Note: the PDK is modified. The flow below ran on ASAP7 with modified .lib files, in which the cells' delays, pin capacitances and power were randomly rescaled. The results are therefore not those of the original ASAP7. The other PDK files (.lef, .gds, wire RC) are unchanged.

===== config.mk =====
export PLATFORM = asap7
export DESIGN_NAME = dma_engine
export DESIGN_NICKNAME = d
export VERILOG_FILES = /design/src/rtl/dma_engine.sv
export SDC_FILE = /design/constraint.sdc
export NUM_CORES = 1
export LEC_CHECK = 0
export ABC_AREA = 1
export BUFFER_PORTS_ARGS = -buffer_cell BUFx2_ASAP7_75t_R
export CAP_MARGIN = 0
export CORE_UTILIZATION = 45
export CORNER = TC
export DETAILED_ROUTE_END_ITERATION = 10
export PLACE_DENSITY = 0.7
export SYNTH_ARGS = -nofsm -noshare
export SYNTH_HDL_FRONTEND = slang
export SYNTH_SLANG_ARGS = --single-unit
export TC_NLDM_LIB_FILES = /design/modified/asap7sc7p5t_AO_RVT_TT_nldm_211120.lib /design/modified/asap7sc7p5t_INVBUF_RVT_TT_nldm_220122.lib /design/modified/asap7sc7p5t_OA_RVT_TT_nldm_211120.lib /design/modified/asap7sc7p5t_SIMPLE_RVT_TT_nldm_211120.lib /design/modified/asap7sc7p5t_SEQ_RVT_TT_nldm_220123.lib
export TNS_END_PERCENT = 10

===== constraint.sdc =====
# times in ps, capacitances in fF
create_clock -name clk -period 435 [get_ports clk]
set_input_delay 0 -clock clk [delete_from_list [all_inputs] [get_ports clk]]
set_output_delay 0 -clock clk [all_outputs]
set_load 3 [all_outputs]

===== src/rtl/dma_engine.sv =====
`default_nettype none
// ============================================================================
//  Module      : dma_engine
//  Description : Word-wise copy engine between host memory and GPU device
//                memory. One outstanding OBI-style transaction at a time,
//                staged through a single-word holding buffer.
//  Revision    : 1.0 - initial release
// ============================================================================
module dma_engine #(
    parameter int ADDR_WIDTH = 32,
    parameter int LEN_WIDTH  = 32
) (
    input  logic                  clk,
    input  logic                  reset,
    // control interface
    input  logic [LEN_WIDTH-1:0]  ctrl_len,
    input  logic [ADDR_WIDTH-1:0] ctrl_src,
    input  logic [ADDR_WIDTH-1:0] ctrl_dst,
    input  logic                  ctrl_dir,
    input  logic                  ctrl_start,
    output logic                  ctrl_done,
    // host memory master port
    output logic                  host_req,
    input  logic                  host_gnt,
    output logic                  host_we,
    output logic [ADDR_WIDTH-1:0] host_addr,
    output logic [31:0]           host_wdata,
    output logic [3:0]            host_be,
    input  logic                  host_rvalid,
    input  logic [31:0]           host_rdata,
    // device memory master port
    output logic                  dev_req,
    input  logic                  dev_gnt,
    output logic                  dev_we,
    output logic [ADDR_WIDTH-1:0] dev_addr,
    output logic [31:0]           dev_wdata,
    output logic [3:0]            dev_be,
    input  logic                  dev_rvalid,
    input  logic [31:0]           dev_rdata
);

    typedef enum logic [2:0] {
        S_IDLE    = 3'd0,
        S_RD_REQ  = 3'd1,
        S_RD_WAIT = 3'd2,
        S_WR_REQ  = 3'd3,
        S_WR_WAIT = 3'd4
    } state_t;

    localparam logic [ADDR_WIDTH-1:0] C_ADDR_STEP = ADDR_WIDTH'(4);
    localparam logic [LEN_WIDTH-1:0]  C_WORD_ONE  = LEN_WIDTH'(1);

    state_t                state_q, state_d;
    logic [ADDR_WIDTH-1:0] src_q, src_d;
    logic [ADDR_WIDTH-1:0] dst_q, dst_d;
    logic                  dir_q, dir_d;
    logic [LEN_WIDTH-1:0]  words_q, words_d;
    logic [31:0]           buf_q, buf_d;
    logic                  done_q, done_d;

    // Byte-offset bits of the programmed values are deliberately discarded.
    logic w_unused_bits;
    assign w_unused_bits = ^{ctrl_len[1:0], ctrl_src[1:0], ctrl_dst[1:0]};

    // Source is host for dir=0, device for dir=1; destination is the other.
    logic        w_src_gnt, w_src_rvalid, w_dst_gnt, w_dst_rvalid;
    logic [31:0] w_src_rdata;
    assign w_src_gnt    = dir_q ? dev_gnt    : host_gnt;
    assign w_src_rvalid = dir_q ? dev_rvalid : host_rvalid;
    assign w_src_rdata  = dir_q ? dev_rdata  : host_rdata;
    assign w_dst_gnt    = dir_q ? host_gnt    : dev_gnt;
    assign w_dst_rvalid = dir_q ? host_rvalid : dev_rvalid;

    // State and datapath registers; reset aborts any transfer in flight.
    always_ff @(posedge clk) begin
        if (reset) begin
            state_q <= S_IDLE;
            src_q   <= '0;
            dst_q   <= '0;
            dir_q   <= 1'b0;
            words_q <= '0;
            buf_q   <= '0;
            done_q  <= 1'b0;
        end else begin
            state_q <= state_d;
            src_q   <= src_d;
            dst_q   <= dst_d;
            dir_q   <= dir_d;
            words_q <= words_d;
            buf_q   <= buf_d;
            done_q  <= done_d;
        end
    end

    // Next-state logic: read one word, write it back, advance, repeat.
    always_comb begin
        state_d = state_q;
        src_d   = src_q;
        dst_d   = dst_q;
        dir_d   = dir_q;
        words_d = words_q;
        buf_d   = buf_q;
        done_d  = done_q;
        case (state_q)
            S_IDLE: begin
                if (ctrl_start) begin
                    src_d   = {ctrl_src[ADDR_WIDTH-1:2], 2'b00};
                    dst_d   = {ctrl_dst[ADDR_WIDTH-1:2], 2'b00};
                    dir_d   = ctrl_dir;
                    words_d = {2'b00, ctrl_len[LEN_WIDTH-1:2]};
                    if (ctrl_len[LEN_WIDTH-1:2] == '0) begin
                        // Nothing to move: complete immediately.
                        done_d = 1'b1;
                    end else begin
                        done_d  = 1'b0;
                        state_d = S_RD_REQ;
                    end
                end
            end
            S_RD_REQ: begin
                if (w_src_gnt) state_d = S_RD_WAIT;
            end
            S_RD_WAIT: begin
                if (w_src_rvalid) begin
                    buf_d   = w_src_rdata;
                    state_d = S_WR_REQ;
                end
            end
            S_WR_REQ: begin
                if (w_dst_gnt) state_d = S_WR_WAIT;
            end
            S_WR_WAIT: begin
                if (w_dst_rvalid) begin
                    src_d   = src_q + C_ADDR_STEP;
                    dst_d   = dst_q + C_ADDR_STEP;
                    words_d = words_q - C_WORD_ONE;
                    if (words_q == C_WORD_ONE) begin
                        done_d  = 1'b1;
                        state_d = S_IDLE;
                    end else begin
                        state_d = S_RD_REQ;
                    end
                end
            end
            default: state_d = S_IDLE;
        endcase
    end

    // Port drive: only the port in a request phase is active, the other is 0.
    always_comb begin
        host_req   = 1'b0;
        host_we    = 1'b0;
        host_addr  = '0;
        host_wdata = '0;
        host_be    = 4'h0;
        dev_req    = 1'b0;
        dev_we     = 1'b0;
        dev_addr   = '0;
        dev_wdata  = '0;
        dev_be     = 4'h0;
        if (state_q == S_RD_REQ) begin
            if (dir_q) begin
                dev_req   = 1'b1;
                dev_addr  = src_q;
                dev_be    = 4'hF;
            end else begin
                host_req  = 1'b1;
                host_addr = src_q;
                host_be   = 4'hF;
            end
        end else if (state_q == S_WR_REQ) begin
            if (dir_q) begin
                host_req   = 1'b1;
                host_we    = 1'b1;
                host_addr  = dst_q;
                host_wdata = buf_q;
                host_be    = 4'hF;
            end else begin
                dev_req    = 1'b1;
                dev_we     = 1'b1;
                dev_addr   = dst_q;
                dev_wdata  = buf_q;
                dev_be     = 4'hF;
            end
        end
    end

    assign ctrl_done = done_q;

endmodule
`default_nettype wire


===== asap7_excerpts/config.mk =====
# Excerpt of asap7/config.mk
# A value set with ?= is a default, which the design's own settings replace.
export DONT_USE_CELLS          = *x1p*_ASAP7* *xp*_ASAP7*
export DONT_USE_CELLS          += SDF* ICG*
export MIN_ROUTING_LAYER       ?= M2
export MIN_CLK_ROUTING_LAYER   ?= M4
export MAX_ROUTING_LAYER       ?= M7

===== asap7_excerpts/tech.lef =====
# Excerpt of asap7/lef/asap7_tech_1x_201209.lef
LAYER M2
  TYPE ROUTING ;
  DIRECTION HORIZONTAL ;
  WIDTH 0.018 ;
  PITCH 0.045 0.036 ;
END M2
LAYER M3
  TYPE ROUTING ;
  DIRECTION VERTICAL ;
  PITCH 0.036 ;
  WIDTH 0.018 ;
END M3
LAYER M4
  TYPE ROUTING ;
  DIRECTION HORIZONTAL ;
  PITCH 0.048 ;
  WIDTH 0.024 ;
END M4
LAYER M5
  TYPE ROUTING ;
  DIRECTION VERTICAL ;
  PITCH 0.048 ;
  WIDTH 0.024 ;
END M5
LAYER M6
  TYPE ROUTING ;
  DIRECTION HORIZONTAL ;
  PITCH 0.064 ;
  WIDTH 0.032 ;
END M6
LAYER M7
  TYPE ROUTING ;
  DIRECTION VERTICAL ;
  PITCH 0.064 ;
  WIDTH 0.032 ;
  TYPE ROUTING ;
  DIRECTION VERTICAL ;
END M7
# Excerpt of asap7/lef/asap7sc7p5t_28_R_1x_220121a.lef
SITE asap7sc7p5t
  CLASS CORE ;
  SIZE 0.054 BY 0.270 ;
END asap7sc7p5t

===== asap7_excerpts/setRC.tcl =====
# Excerpt of asap7/setRC.tcl
# kohm/um and fF/um, for estimates until the routed wires are extracted.
set_layer_rc -layer M2 -resistance 4.62311E-02 -capacitance 1.84542E-01
set_layer_rc -layer M3 -resistance 3.63251E-02 -capacitance 1.53955E-01
set_layer_rc -layer M4 -resistance 2.03083E-02 -capacitance 1.89434E-01
set_layer_rc -layer M5 -resistance 1.93005E-02 -capacitance 1.71593E-01
set_layer_rc -layer M6 -resistance 1.18619E-02 -capacitance 1.76146E-01
set_layer_rc -layer M7 -resistance 1.25311E-02 -capacitance 1.47030E-01
set_wire_rc -signal -resistance 3.23151E-02 -capacitance 1.73323E-01
set_wire_rc -clock -resistance 5.13971E-02 -capacitance 1.44549E-01

===== asap7_excerpts/modified/cells.lib =====
/* Modified .lib (not the original ASAP7 values) */
/* An excerpt, not the whole library; the values are the modified ones that the flow read. Cells:
   for some kinds of gate, the type with the most total area after synthesis of the first run. It
   also covers part of the worst setup path after layout of the first run. Some of that path's arcs
   have their delay table, with only the index points near the path's slews and loads. Where several
   tables fit an arc's edges, the slowest sets its delay; tables that set no delay on this path are
   left out. Further tables are examples, with their first few index points only. All files have the
   units and conditions of the first. Other cells, attributes and tables are omitted. */
/* /design/modified/asap7sc7p5t_AO_RVT_TT_nldm_211120.lib (modified) */
library (asap7sc7p5t_AO_RVT_TT_nldm_211120) {
  delay_model : table_lookup;
  capacitive_load_unit (1,ff);
  leakage_power_unit : "1pW";
  time_unit : "1ps";
  voltage_unit : "1V";
  nom_voltage : 0.7;
  lu_table_template (delay_template_7x7_x1) {
    variable_1 : input_net_transition;
    variable_2 : total_output_net_capacitance;
  }
  cell (AO21x1_ASAP7_75t_R) {
    area : 0.08748;
    leakage_power () {
      value : 219.613;
    }
    pin (Y) {
      direction : output;
      function : "(A1 * A2) + (B)";
    }
    pin (A1) {
      direction : input;
      capacitance : 0.633868;
    }
    pin (A2) {
      direction : input;
      capacitance : 0.649823;
    }
    pin (B) {
      direction : input;
      capacitance : 0.65064;
    }
  }
  cell (AO32x1_ASAP7_75t_R) {
    area : 0.11664;
    pin (Y) {
      direction : output;
      function : "(A1 * A2 * A3) + (B1 * B2)";
      timing () {
        related_pin : "B2";
        timing_sense : positive_unate;
        timing_type : combinational;
        when : "(A1 * A2 * !A3 * B1)";
        cell_fall (delay_template_7x7_x1) {
          index_1 ("20, 40, 80");
          index_2 ("0.72, 1.44, 2.88");
          values ( \
            "32.8907, 36.3073, 41.9961", \
            "39.5466, 42.9389, 48.5629", \
            "49.9907, 53.5381, 59.3797" \
          );
        }
      }
    }
    pin (A1) {
      direction : input;
      capacitance : 0.572735;
    }
    pin (A2) {
      direction : input;
      capacitance : 0.475234;
    }
    pin (A3) {
      direction : input;
      capacitance : 0.530473;
    }
    pin (B1) {
      direction : input;
      capacitance : 0.505078;
    }
    pin (B2) {
      direction : input;
      capacitance : 0.457292;
    }
  }
}
/* /design/modified/asap7sc7p5t_INVBUF_RVT_TT_nldm_220122.lib (modified) */
library (asap7sc7p5t_INVBUF_RVT_TT_nldm_211120) {
  lu_table_template (delay_template_7x7_x1) {
    variable_1 : input_net_transition;
    variable_2 : total_output_net_capacitance;
  }
  cell (BUFx2_ASAP7_75t_R) {
    area : 0.0729;
    leakage_power () {
      value : 204.639;
    }
    pin (Y) {
      direction : output;
      function : "A";
    }
    pin (A) {
      direction : input;
      capacitance : 0.560993;
    }
  }
  cell (BUFx6f_ASAP7_75t_R) {
    area : 0.1458;
    pin (Y) {
      direction : output;
      function : "A";
      timing () {
        related_pin : "A";
        timing_sense : positive_unate;
        timing_type : combinational;
        cell_fall (delay_template_7x7_x1) {
          index_1 ("10, 20, 40");
          index_2 ("46.08, 92.16");
          values ( \
            "40.222, 63.7687", \
            "43.4848, 66.986", \
            "49.3367, 72.9561" \
          );
        }
      }
    }
    pin (A) {
      direction : input;
      capacitance : 1.26301;
    }
  }
  cell (INVx1_ASAP7_75t_R) {
    area : 0.04374;
    leakage_power () {
      value : 61.9021;
    }
    pin (Y) {
      direction : output;
      function : "!A";
      timing () {
        related_pin : "A";
        timing_sense : negative_unate;
        timing_type : combinational;
        cell_fall (delay_template_7x7_x1) {
          index_1 ("20, 40, 80");
          index_2 ("0.72, 1.44, 2.88");
          values ( \
            "11.622, 15.3804, 21.162", \
            "15.2593, 20.496, 28.2707", \
            "19.9611, 27.2756, 38.1761" \
          );
        }
      }
    }
    pin (A) {
      direction : input;
      capacitance : 0.675722;
    }
  }
}
/* /design/modified/asap7sc7p5t_OA_RVT_TT_nldm_211120.lib (modified) */
library (asap7sc7p5t_OA_RVT_TT_nldm_211120) {
  lu_table_template (delay_template_7x7_x1) {
    variable_1 : input_net_transition;
    variable_2 : total_output_net_capacitance;
  }
  cell (OA21x2_ASAP7_75t_R) {
    area : 0.10206;
    leakage_power () {
      value : 261.398;
    }
    pin (Y) {
      direction : output;
      function : "(A1 * B) + (A2 * B)";
      timing () {
        related_pin : "A1";
        timing_sense : positive_unate;
        timing_type : combinational;
        cell_rise (delay_template_7x7_x1) {
          index_1 ("5, 10, 20");
          index_2 ("1.44, 2.88, 5.76");
          values ( \
            "19.5625, 22.9828, 28.9194", \
            "20.973, 24.391, 30.3202", \
            "24.0431, 27.4092, 33.3489" \
          );
        }
      }
    }
    pin (A1) {
      direction : input;
      capacitance : 0.599059;
    }
    pin (A2) {
      direction : input;
      capacitance : 0.631682;
    }
    pin (B) {
      direction : input;
      capacitance : 0.618466;
    }
  }
}
/* /design/modified/asap7sc7p5t_SIMPLE_RVT_TT_nldm_211120.lib (modified) */
library (asap7sc7p5t_SIMPLE_RVT_TT_nldm_211120) {
  lu_table_template (delay_template_7x7_x1) {
    variable_1 : input_net_transition;
    variable_2 : total_output_net_capacitance;
  }
  power_lut_template (power_template_7x7_x1) {
    variable_1 : input_transition_time;
    variable_2 : total_output_net_capacitance;
  }
  cell (AND2x2_ASAP7_75t_R) {
    area : 0.08748;
    leakage_power () {
      value : 176.747;
    }
    pin (Y) {
      direction : output;
      function : "(A * B)";
      timing () {
        related_pin : "A";
        timing_sense : positive_unate;
        timing_type : combinational;
        cell_rise (delay_template_7x7_x1) {
          index_1 ("5, 10, 20");
          index_2 ("1.44, 2.88");
          values ( \
            "12.754, 15.1059", \
            "13.5491, 15.8938", \
            "15.0643, 17.405" \
          );
        }
      }
      internal_power () {
        related_pin : "B";
        rise_power (power_template_7x7_x1) {
          index_1 ("5, 10, 20");
          index_2 ("1.44, 2.88");
          values ( \
            "0.183852, 0.192175", \
            "0.180301, 0.188533", \
            "0.173904, 0.178682" \
          );
        }
      }
    }
    pin (A) {
      direction : input;
      capacitance : 0.618657;
    }
    pin (B) {
      direction : input;
      capacitance : 0.673692;
    }
  }
  cell (NAND2x1_ASAP7_75t_R) {
    area : 0.08748;
    leakage_power () {
      value : 154.188;
    }
    pin (Y) {
      direction : output;
      function : "(!A) + (!B)";
      timing () {
        related_pin : "A";
        timing_sense : negative_unate;
        timing_type : combinational;
        cell_rise (delay_template_7x7_x1) {
          index_1 ("160, 320");
          index_2 ("1.44, 2.88");
          values ( \
            "32.2624, 40.5812", \
            "45.3044, 56.6719" \
          );
        }
      }
      internal_power () {
        related_pin : "B";
        rise_power (power_template_7x7_x1) {
          index_1 ("5, 10");
          index_2 ("0.72, 1.44");
          values ( \
            "0.174506, 0.181447", \
            "0.16764, 0.173079" \
          );
        }
      }
    }
    pin (A) {
      direction : input;
      capacitance : 1.14861;
    }
    pin (B) {
      direction : input;
      capacitance : 1.14878;
    }
  }
  cell (NOR2x1_ASAP7_75t_R) {
    area : 0.08748;
    leakage_power () {
      value : 117.35;
    }
    pin (Y) {
      direction : output;
      function : "(!A * !B)";
      timing () {
        related_pin : "A";
        timing_sense : negative_unate;
        timing_type : combinational;
        cell_rise (delay_template_7x7_x1) {
          index_1 ("5, 10");
          index_2 ("0.72, 1.44");
          values ( \
            "11.5852, 15.0874", \
            "13.4621, 16.9919" \
          );
        }
      }
    }
    pin (A) {
      direction : input;
      capacitance : 1.22166;
    }
    pin (B) {
      direction : input;
      capacitance : 1.24096;
    }
  }
  cell (OR3x1_ASAP7_75t_R) {
    area : 0.08748;
    leakage_power () {
      value : 83.9685;
    }
    pin (Y) {
      direction : output;
      function : "(A) + (B) + (C)";
      timing () {
        related_pin : "A";
        timing_sense : positive_unate;
        timing_type : combinational;
        cell_rise (delay_template_7x7_x1) {
          index_1 ("5, 10");
          index_2 ("0.72, 1.44");
          values ( \
            "14.103, 17.3469", \
            "15.8792, 19.117" \
          );
        }
      }
    }
    pin (A) {
      direction : input;
      capacitance : 0.863603;
    }
    pin (B) {
      direction : input;
      capacitance : 0.807471;
    }
    pin (C) {
      direction : input;
      capacitance : 0.807888;
    }
  }
  cell (TIELOx1_ASAP7_75t_R) {
    area : 0.04374;
    leakage_power () {
      value : 3.02973;
    }
    pin (L) {
      direction : output;
      function : "0";
    }
  }
  cell (XOR2x2_ASAP7_75t_R) {
    area : 0.16038;
    leakage_power () {
      value : 335.013;
    }
    pin (Y) {
      direction : output;
      function : "(A * !B) + (!A * B)";
      timing () {
        related_pin : "A";
        timing_sense : positive_unate;
        timing_type : combinational;
        when : "!B";
        cell_rise (delay_template_7x7_x1) {
          index_1 ("5, 10");
          index_2 ("1.44, 2.88");
          values ( \
            "22.3974, 26.1959", \
            "23.5703, 27.3662" \
          );
        }
      }
    }
    pin (A) {
      direction : input;
      capacitance : 1.14184;
    }
    pin (B) {
      direction : input;
      capacitance : 1.20532;
    }
  }
}
/* /design/modified/asap7sc7p5t_SEQ_RVT_TT_nldm_220123.lib (modified) */
library (asap7sc7p5t_SEQ_RVT_TT_nldm_220123) {
  lu_table_template (delay_template_7x7) {
    variable_1 : input_net_transition;
    variable_2 : total_output_net_capacitance;
  }
  power_lut_template (passive_power_template_7x1) {
    variable_1 : input_transition_time;
  }
  cell (DFFHQNx1_ASAP7_75t_R) {
    area : 0.2916;
    leakage_power () {
      value : 303.253;
    }
    pin (QN) {
      direction : output;
      function : "IQN";
    }
    pin (CLK) {
      direction : input;
      capacitance : 0.531704;
      internal_power () {
        when : "(!D * !QN)";
        fall_power (passive_power_template_7x1) {
          index_1 ("5, 10");
          values ( \
            "0.568099, 0.564701" \
          );
        }
      }
    }
    pin (D) {
      direction : input;
      capacitance : 0.625881;
    }
    ff (IQN,IQNN) {
      clocked_on : "CLK";
      next_state : "!D";
    }
  }
  cell (DFFHQNx2_ASAP7_75t_R) {
    area : 0.30618;
    pin (QN) {
      direction : output;
      function : "IQN";
      timing () {
        related_pin : "CLK";
        timing_sense : non_unate;
        timing_type : rising_edge;
        cell_fall (delay_template_7x7) {
          index_1 ("10, 20");
          index_2 ("2.88, 5.76, 11.52");
          values ( \
            "42.729, 48.9311, 57.9921", \
            "44.9142, 51.1137, 60.1752" \
          );
        }
      }
    }
    pin (CLK) {
      direction : input;
      capacitance : 0.531842;
    }
    pin (D) {
      direction : input;
      capacitance : 0.626112;
    }
    ff (IQN,IQNN) {
      clocked_on : "CLK";
      next_state : "!D";
    }
  }
}

Results with the modified .lib:
; Yosys cells after proc, flatten, opt, wreduce, memory -nomap -nowiden
; Index checks and enable logic that the tools add are counted.
[totals]
register_bits = 133
output_inout_bits = 141
word_cells = 85
[op_classes]
n_addsub = 3
eq_ne = 12
mux = 55
reduce_logical = 8
[ops]
columns = op, n
row1 = $mux 32, 21
row2 = $pmux 32 s2, 3
row3 = $add 32x3->32 const B, 2
row4 = $eq 32x1->1 const B, 1
row5 = $sub 32x1->32 const B, 1
row6 = $logic_not 30->1, 1
row7 = $mux 4, 6
row8 = $mux 3, 6
row9 = $mux 1, 17
row10 = $pmux 3 s5, 1
row11 = $ne 2x2->1 const B, 7
row12 = $eq 3x2->1 const B, 2
row13 = $reduce_and 6->1, 1
row14 = $reduce_and 2->1, 2
row15 = $reduce_and 4->1, 1
row16 = $eq 3x1->1 const B, 1
row17 = $eq 3x3->1 const B, 1
row18 = $logic_not 3->1, 1
row19 = $reduce_and 3->1, 1
row20 = $pmux 1 s2, 1
row21 = $reduce_bool 2->1, 1

; Longest topological paths before layout
; Gate-level depths: netlist of the first run.
[depth]
ltp_word = 4
mapped_depth = 11
depth_no_buf = 10

; Worst setup path after synthesis of the first run
; No wires, ideal clock.
[synth_timing]
path_kind = reg2reg
start = register dir_q
end = register src_q[6]
arrival_time_ps = 204.7
setup_slack_ps = 218.2
path_stages_with_launch = 10
path_buffers = 3
period_less_slack_ps = 216.8
cell_sequence = DFFHQNx1 BUFx6f INVx4 AOI21x1 NAND2x2 AND3x4 BUFx12f BUFx3 OA21x2 OA21x2
[synth_via]
elab_chain_len = 3
[synth_rtl]
columns = item, line
row1 = from (decl), 56  ; logic dir_q, dir_d;
row2 = from (signal assigned), 88  ; dir_q <= dir_d;
row3 = $mux 1, 72  ; assign w_dst_rvalid = dir_q ? host_rvalid : dev_rvalid;
row4 = $ne 2x2->1 (no line), -
row5 = $reduce_and 3->1 (no line), -
row6 = to (signal assigned), 86  ; src_q <= src_d;
row7 = to (decl), 54  ; logic [ADDR_WIDTH-1:0] src_q, src_d;
; Every way passes these cells.
; A chain may end at the register's enable or synchronous reset.

; Worst setup path in the final report of the first run
[layout_timing]
start = register dir_q
end = output host_addr[14]
[layout_via]
elab_chain_len = 3
elab_cells_between_ends = 4
cone_classes = mux: 4
[layout_rtl]
columns = item, line
row1 = $mux 32, 172  ; if (dir_q) begin
row2 = $mux 32, 171  ; end else if (state_q == S_WR_REQ) begin
row3 = $mux 32 *, 161  ; if (state_q == S_RD_REQ) begin
row4 = to (decl), 26  ; output logic [ADDR_WIDTH-1:0] host_addr,
; Every way passes the cells marked *; elsewhere a longest branch is shown, timed or not.

; The excerpt's cells in the synthesized netlist of the first run
[synth_cell_usage]
columns = cell_type, n, total_area_um2
row1 = DFFHQNx1, 129, 37.616
row2 = NAND2x1, 198, 17.321
row3 = AND2x2, 158, 13.822
row4 = AO21x1, 104, 9.098
row5 = AO32x1, 64, 7.465
row6 = INVx1, 166, 7.261
row7 = BUFx2, 97, 7.071
row8 = OA21x2, 61, 6.226
row9 = OR3x1, 34, 2.974
row10 = NOR2x1, 23, 2.012
row11 = BUFx6f, 3, 0.437
row12 = XOR2x2, 1, 0.160
row13 = TIELOx1, 1, 0.044
row14 = other types (21), 463, 51.861
row15 = total, 1502, 163.369

; Worst setup path after layout of the first run, arc by arc
; Loads are pin plus wire capacitance. Wire resistance can move a delay away from a plain table lookup.
[layout_launch]
path_kind = reg2out
launch_clk_at_ps = 81.1
[layout_path_arcs]
columns = cell_type, arc, edges, input_wire_delay_ps, input_transition_ps, fanout, load_cap_fF, cell_delay_ps, out_arrival_ps
row1 = DFFHQNx2, CLK to QN, rise to fall, 0.0, 14.3, 3, 4.53, 47.0, 128.2
row2 = BUFx6f, A to Y, fall to fall, 0.2, 25.1, 98, 79.02, 30.1, 158.5
row3 = NAND2x1, A to Y, fall to rise, 59.3, 201.6, 3, 2.69, 43.5, 261.2
row4 = INVx1, A to Y, rise to fall, 0.2, 46.7, 1, 0.71, 16.0, 277.4
row5 = BUFx3, A to Y, fall to fall, 0.1, 17.4, 30, 21.18, 34.2, 311.6
row6 = AO32x1, B2 to Y, fall to fall, 12.4, 66.2, 1, 1.03, 47.9, 371.8
row7 = BUFx2, A to Y, fall to fall, 0.1, 15.7, 1, 3.15, 23.8, 395.8
[layout_path_end]
arrival_time_ps = 396.1
t_required_ps = 435.0
setup_slack_ps = 38.9

Results with the modified .lib:
==> results_dict.tcl, run 1 <==
set metrics [dict create \
    synth_cell_types 34 \
    synth_area_leaders "DFFHQNx1_ASAP7_75t_R 23%, NAND2x1_ASAP7_75t_R 11%, AND2x2_ASAP7_75t_R 8.5%" \
    antennaDiodeCount 0 \
    cts_setup_buffers 0 \
    reg2reg_depth 9 \
    die-width_um 21.1 \
    design.final.nets 2301 \
    synth-seq-area-share 0.230 \
    clockBufferDepth 2 \
    tritoncts "done" \
    cts.repair.resized 0 \
    cts_made_buffers 17 \
    holdBufCountCts 377 \
    critical_path_peak_fanout 98 \
    r2r-start "state_q[2]" \
    min_period_over_period 0.911 \
    largest_net_degree_at_the_start_of_global_routing 99 \
    fp-row-count 70 \
    dominantRegCellSynth "DFFHQNx1_ASAP7_75t_R" \
    route.detailed.wl_per_inst_um 2.12 \
    layout_min_cycle_time_ps 396 \
    power_w 0.00288 \
    maxCapViolCount 0 \
    m4_wirelength_um 566 \
    numPortBuffers 298 \
    beginning_of_the_critical_path "dir_q" \
    timing.final.max_slew_violations 0 \
    synth.top_cells.by_count "198 x NAND2x1_ASAP7_75t_R, 166 x INVx1_ASAP7_75t_R, 158 x AND2x2_ASAP7_75t_R" \
    p_leak_nw 285 \
    worstPathArrival_ps 396 \
    coreArea_sq_um 359 \
    clockRootBuffer "BUFx4_ASAP7_75t_R" \
    netlist_instances 1502 \
    dr_total_vias 16500 \
    drt_drc_violations_left 0 \
    start_kind "register" \
    stdcell_area_sq_um 216 \
    leftover_overflow_at_the_end_of_global_routing 0 \
    rsz0062_at_grt "false" \
    synth_most_common_cell "NAND2x1_ASAP7_75t_R" \
    end_kind "primary output" \
    m2_length_mm 1.65 \
    clock_sinks 129 \
    floorplan.io_pins 309 \
    worstHoldPathType "primary input to register" \
    post_synth_instance_area_sq_um 163 \
    first_drt_iteration_drcs 391 \
    final.setup.tns_ps 0 \
    clkSlewWorstSetupHoldPaths_ps 15 \
    ant_nets 0 \
    yosys.area.top_type_share 0.230 \
    dp_hpwl_mm 3.29 \
    postRouteWirelength_mm 4.85 \
    area_growth_syn_to_layout_pct 32.5 \
    synth.avg_cell_area_sq_um 0.109 \
    floorplan.initialDensity 0.455 \
    clk_latency_ps 82 \
    dieHeight_um 21.1 \
    max_freq_mhz 2520 \
    ys_warn_count 1 \
    rr_endpoint "words_q[17]" \
    setup_viol 0 \
    grt_util_all_layers 0.129 \
    topRoutingLayerUsed "M5" \
    yosys.area_share.simple 0.412 \
    placement.cell_area_sq_um 181 \
    dr_wl_m3_mm 2.43 \
    tightest_slew_ps 240 \
    regToRegSetupSlack_ps 49 \
    main_combinational_cell_family_by_area_after_synthesis "simple AND/OR/NAND/NOR gates" \
    timing.slew.headroom 0.249 \
    hold_viol 0 \
    htree_num_levels 4 \
    grt_first_pass_wirelength_mm 7.33 \
    worst-setup-path-type "register to primary output" \
    synth-seq-cells 129 \
    first_global_vias 15000 \
    pwr_density_cell_mw_per_mm2 13300 \
    timing_endpoint_of_the_critical_path "host_addr[14]" \
    detailed_router_iteration_count_before_antenna_repair 6 \
    synth_compound_area_frac 0.251 \
    timing.critical_path.required_ps 435 \
    drive_above_1_share 0.483 \
    async_reset_ff_frac 0 \
    placedCellCount 1837 \
    run_status "complete, no violations" \
    routed_via_density 7.24 \
    final.setup_skew_ps 5.66 \
    place_congestion 0.581 \
    fin_hold_ws_ps 2.82 \
    yosysTopAreaCell "DFFHQNx1_ASAP7_75t_R" \
    max-vdd-ir-drop_mv 7.80 \
    synth-xor-area-share 0.000982 \
    fp.dieArea_sq_um 443 \
    fin_cells 2286 \
    yosys.area_share.adder 0 \
]
-- logic make-up after synthesis --
| group | count (synthesis) |
|---|---|
| AO/OA/AOI/OAI | 382 |
| buffers and inverters | 291 |
| XOR/XNOR | 1 |
| flip-flops | 129 |
| AND/OR/NAND/NOR | 698 |
| other | 1 |
-- cells in the final DEF, fill, tap and decap left out, types with 33 or more instances in the layout --
| cell type | n |
|---|---|
| BUFx2_ASAP7_75t_R | 714 |
| NAND2x1_ASAP7_75t_R | 198 |
| INVx1_ASAP7_75t_R | 165 |
| AND2x2_ASAP7_75t_R | 158 |
| AND3x1_ASAP7_75t_R | 153 |
| DFFHQNx1_ASAP7_75t_R | 128 |
| AO21x1_ASAP7_75t_R | 104 |
| NAND3x1_ASAP7_75t_R | 74 |
| AO32x1_ASAP7_75t_R | 64 |
| AOI21x1_ASAP7_75t_R | 61 |
| OA21x2_ASAP7_75t_R | 61 |
| OAI21x1_ASAP7_75t_R | 46 |
| AND4x1_ASAP7_75t_R | 42 |
| OR3x1_ASAP7_75t_R | 34 |
| OA211x2_ASAP7_75t_R | 33 |
-- metrics by stage --
step | setup slack (ps) | utilization
2_1_floorplan | 218 | -
3_3_place_gp | 90.6 | 0.505
3_5_place_dp | 89.5 | 0.505
4_1_cts | 53.4 | 0.594
5_1_grt | 36.1 | 0.602
6_report | 38.9 | 0.602
-- critical path, cell delays in order, from the launching register on --
cell                  delay, ps
DFFHQNx2_ASAP7_75t_R         47
BUFx6f_ASAP7_75t_R           30
NAND2x1_ASAP7_75t_R          43
INVx1_ASAP7_75t_R            16
BUFx3_ASAP7_75t_R            34
AO32x1_ASAP7_75t_R           48
BUFx2_ASAP7_75t_R            24
-- registers in the layout, summed over array words and instances, names as in the netlist --
register	cells
dst_q	30
src_q	30
state_q	3
words_q	32
ctrl_done	1
dir_q	1
buf_q	32
-- how the worst min path moves through the flow --
stage,start,slack [ps],to,depth (start not counted)
5_1_grt,host_rdata[10],0.5,buf_q[10],6
6_report,ctrl_src[16],3,src_q[16],6
3_3_place_gp,ctrl_dst[5],25,dst_q[5],3
3_5_place_dp,ctrl_dst[5],25,dst_q[5],3
2_1_floorplan,ctrl_dst[5],7,dst_q[5],2
4_1_cts,dev_rdata[10],-21,buf_q[10],4
-- per-layer routing --
| layer | global-route usage | vias to the layer above |
|---|---|---|
| M6 | 0 | 0 |
| M3 | 0.274 | 1232 |
| M7 | 0 | - |
| M5 | 0.0303 | 0 |
| M1 | - | 6387 |
| M4 | 0.0331 | 265 |
| M2 | 0.284 | 8664 |
-- area by class of cell --
class                   count  area (sq um)
repair buffers            730          53.8
well taps                 140          4.08
flip-flops and latches    129          37.6
multi-input cells        1081           109
fillers                  1943           143
tie cells                   4         0.175
clock inverters            13          1.05
inverters                 170          7.60
clock buffers              19          3.60
-- power breakdown --
| group | total (W) | internal (W) | switching [W] |
|---|---|---|---|
| Sequential | 0.000692 | 0.000579 | 0.000113 |
| Clock | 0.000350 | 0.000175 | 0.000175 |
| Combinational | 0.00184 | 0.000698 | 0.00114 |
No activity file was read; power rests on OpenSTA's default activity.
==> run 2, diff against run 1 <==
--- a/config.mk
+++ b/config.mk
@@ -5,13 +5,13 @@
 export SDC_FILE = /design/constraint.sdc
 export NUM_CORES = 1
 export LEC_CHECK = 0
-export ABC_AREA = 1
 export BUFFER_PORTS_ARGS = -buffer_cell BUFx2_ASAP7_75t_R
 export CAP_MARGIN = 0
 export CORE_UTILIZATION = 45
 export CORNER = TC
 export DETAILED_ROUTE_END_ITERATION = 10
-export PLACE_DENSITY = 0.7
+export HOLD_SLACK_MARGIN = 6.0
+export PLACE_DENSITY = 0.71
 export SYNTH_ARGS = -nofsm -noshare
 export SYNTH_HDL_FRONTEND = slang
 export SYNTH_SLANG_ARGS = --single-unit
Results with the modified .lib:
==> run 2 against run 1 <==
Compared with the run above: core utilization is 2.4 points higher; power decreased by 34%; sequential cell count stayed put; fmax is 8.3% lower; synthesized cell count fell by 24%; cell count is 17% lower.
==> results_dict.tcl, run 2 <==
set metrics [dict create \
    timing.critical_path.required_ps 509 \
    clockBufferDepth 2 \
    worstPathArrival_ps 506 \
    ys_warn_count 1 \
    regToRegSetupSlack_ps 3 \
    clock_sinks 129 \
    dieHeight_um 19.4 \
    layout_commonest_cell "BUFx2_ASAP7_75t_R" \
    r2r-start "dst_q[2]" \
    critical_path.max_stage_delay_ps 70 \
    end_kind "register" \
    max-vdd-ir-drop_mv 5.08 \
    run_status "complete, no violations" \
    yosys.area.top_type_share 0.276 \
    cts_setup_buffers 0 \
    dr_wl_m3_mm 2.12 \
    dp_hpwl_mm 2.74 \
    drive_above_1_share 0.544 \
    cts_made_buffers 17 \
    ant_nets 0 \
    dominantRegCellSynth "DFFHQNx1_ASAP7_75t_R" \
    setup_viol 0 \
    synth.avg_cell_area_sq_um 0.119 \
    synth_most_common_cell "BUFx2_ASAP7_75t_R" \
    power.clock.fraction 0.181 \
    clkSlewWorstSetupHoldPaths_ps 16 \
    dr_total_vias 14100 \
    pwr_density_cell_mw_per_mm2 10100 \
    numPortBuffers 298 \
    floorplan.initialDensity 0.454 \
    htree_num_levels 4 \
    p_leak_nw 241 \
    netlist_instances 1148 \
    grt_util_all_layers 0.127 \
    route.detailed.wl_per_inst_um 2.22 \
    fp.dieArea_sq_um 377 \
    reg2reg_depth 9 \
    int_power_w 0.00107 \
    timing.final.max_slew_violations 0 \
    clockRootBuffer "BUFx4_ASAP7_75t_R" \
    worstPathCellList "OR3x2, OR4x2, OR4x2, BUFx3, OR5x1, OAI21x1, BUFx2, AOI221x1, BUFx2" \
    async_reset_ff_frac 0 \
    sw_frac_of_total 0.441 \
    timing.slew.headroom 0.212 \
    critPathSlowestCell "OR4x2_ASAP7_75t_R" \
    largest_registers_in_the_final_layout "buf_q x32, words_q x32" \
    rr_endpoint "dst_q[31]" \
    m4_wirelength_um 508 \
    clk_latency_ps 80 \
    rsz0062_at_grt "false" \
    first_global_vias 12700 \
    synth_area_leaders "DFFHQNx1_ASAP7_75t_R 28%, OAI22x1_ASAP7_75t_R 8.0%, BUFx2_ASAP7_75t_R 7.8%" \
    hold_viol 0 \
    detailed_router_iteration_count_before_antenna_repair 4 \
    power_w 0.00191 \
    layout_min_cycle_time_ps 432 \
    coreArea_sq_um 300 \
    largest_net_degree_at_the_start_of_global_routing 65 \
    layout.cells.most_common_list "704 x BUFx2_ASAP7_75t_R, 129 x DFFHQNx1_ASAP7_75t_R, 101 x AO21x1_ASAP7_75t_R, 83 x NOR2x1_ASAP7_75t_R, 82 x INVx1_ASAP7_75t_R" \
    start_kind "register" \
    final.setup.tns_ps 0 \
    timing.hold.worst.start "ctrl_len[16]" \
    place_congestion 0.574 \
    die-width_um 19.4 \
    synth_cell_types 35 \
    worstHoldPathType "primary input to register" \
    final.setup_skew_ps 5.77 \
    hold-path-cell-count 6 \
    synth-seq-cells 129 \
    power.switching_w 0.000842 \
    power.sequential.fraction 0.365 \
    postRouteWirelength_mm 4.20 \
    critical_path_peak_fanout 11 \
    yosysTopAreaCell "DFFHQNx1_ASAP7_75t_R" \
    max_freq_mhz 2320 \
    floorplan.io_pins 309 \
    worst-setup-path-type "register to register" \
    routed_via_density 7.44 \
    drt_drc_violations_left 0 \
    first_drt_iteration_drcs 379 \
    design.final.nets 1922 \
    m2_length_mm 1.39 \
    fp-row-count 64 \
    leftover_overflow_at_the_end_of_global_routing 0 \
    post_synth_instance_area_sq_um 137 \
    worstHoldEndpoint "words_q[14]" \
    tritoncts "done" \
    p_comb_frac 0.454 \
    synth.top_cells.by_count "146 x BUFx2_ASAP7_75t_R, 129 x DFFHQNx1_ASAP7_75t_R, 101 x AO21x1_ASAP7_75t_R" \
    maxCapViolCount 0 \
    synth-seq-area-share 0.276 \
    antennaDiodeCount 0 \
    min_period_over_period 0.993 \
    grt_first_pass_wirelength_mm 6.31 \
    tightest_slew_ps 252 \
    area_growth_syn_to_layout_pct 38.0 \
]
## run 2: cell type report
type	instances	area, sq um
Inverter	84	3.72
Clock buffer	18	3.48
Tie cell	4	0.175
Fill cell	1555	112
Timing Repair Buffer	734	54.4
Multi-Input combinational cell	784	84.2
Tap cell	128	3.73
Sequential cell	129	37.6
Clock inverter	12	1.06
## run 2: layer usage
layer | part of all wire | vias to the layer above | track usage
M1 | - | 5374 | -
M2 | 0.33 | 7348 | 0.273
M3 | 0.51 | 1173 | 0.265
M4 | 0.12 | 197 | 0.0370
M5 | 0.043 | 0 | 0.0401
M6 | 0 | 0 | 0
M7 | 0 | - | 0
## run 2: worst max-delay path: cells and delay by family, from the launching register on
family	cells	cell delay (ps)
AOI/OAI and AO/OA	2	24
buffers and inverters	3	88
DFF	1	51
and+or+nand+nor	4	256
## run 2: power groups by stage
stage,clock (W),combinational [W],sequential (W)
2_1_floorplan,0,0.000743,0.000601
3_3_place_gp,0,0.000732,0.000703
3_5_place_dp,0,0.000738,0.000704
4_1_cts,0.000346,0.000832,0.000693
5_1_grt,0.000357,0.000900,0.000703
6_report,0.000346,0.000866,0.000696
## run 2: through the flow
stage / setup WS [ps] / hold WS [ps] / instances / utilization / cell area [sq um]
after global routing: 0.220 / 6.09 / 1893 / 0.627 / 188
after detailed placement: 48.4 / 30.8 / 1457 / 0.513 / 154
after CTS: 4.41 / -27.0 / 1787 / 0.601 / 181
final: 3.20 / 6.74 / 1893 / 0.627 / 188
after floorplan: 85.4 / 12.1 / 1151 / - / 137
after global placement: 53.3 / 30.7 / 1457 / 0.513 / 154
## run 2: repair_timing
| action | CTS | global route |
|---|---|---|
| hold endpoints to repair | 126 | 47 |
| hold buffers | 300 | 106 |
| setup endpoints to repair | 0 | 1 |
| gates resized for setup | 0 | 1 |
## run 2: cell families (layout without fill, tap and decap cells)
| family | after synthesis | count (layout) | share of synthesized area |
|---|---|---|---|
| AOI/OAI and AO/OA | 413 | 413 | 0.363 |
| and+or+nand+nor | 369 | 369 | 0.251 |
| DFF | 129 | 129 | 0.276 |
| xor gates and xnor gates | 2 | 2 | 0.00235 |
| other | 1 | 4 | 0.000320 |
| buffers and inverters | 234 | 848 | 0.108 |
## run 2: worst max-delay path by stage
stage,start,to,cells after the start
floorplan,dst_q[16],dst_q[29],7
global placement,dst_q[2],dst_q[31],7
detailed placement,dst_q[2],dst_q[31],7
CTS,dst_q[2],dst_q[31],9
global route,dst_q[2],dst_q[31],9
finish,dst_q[2],dst_q[31],9
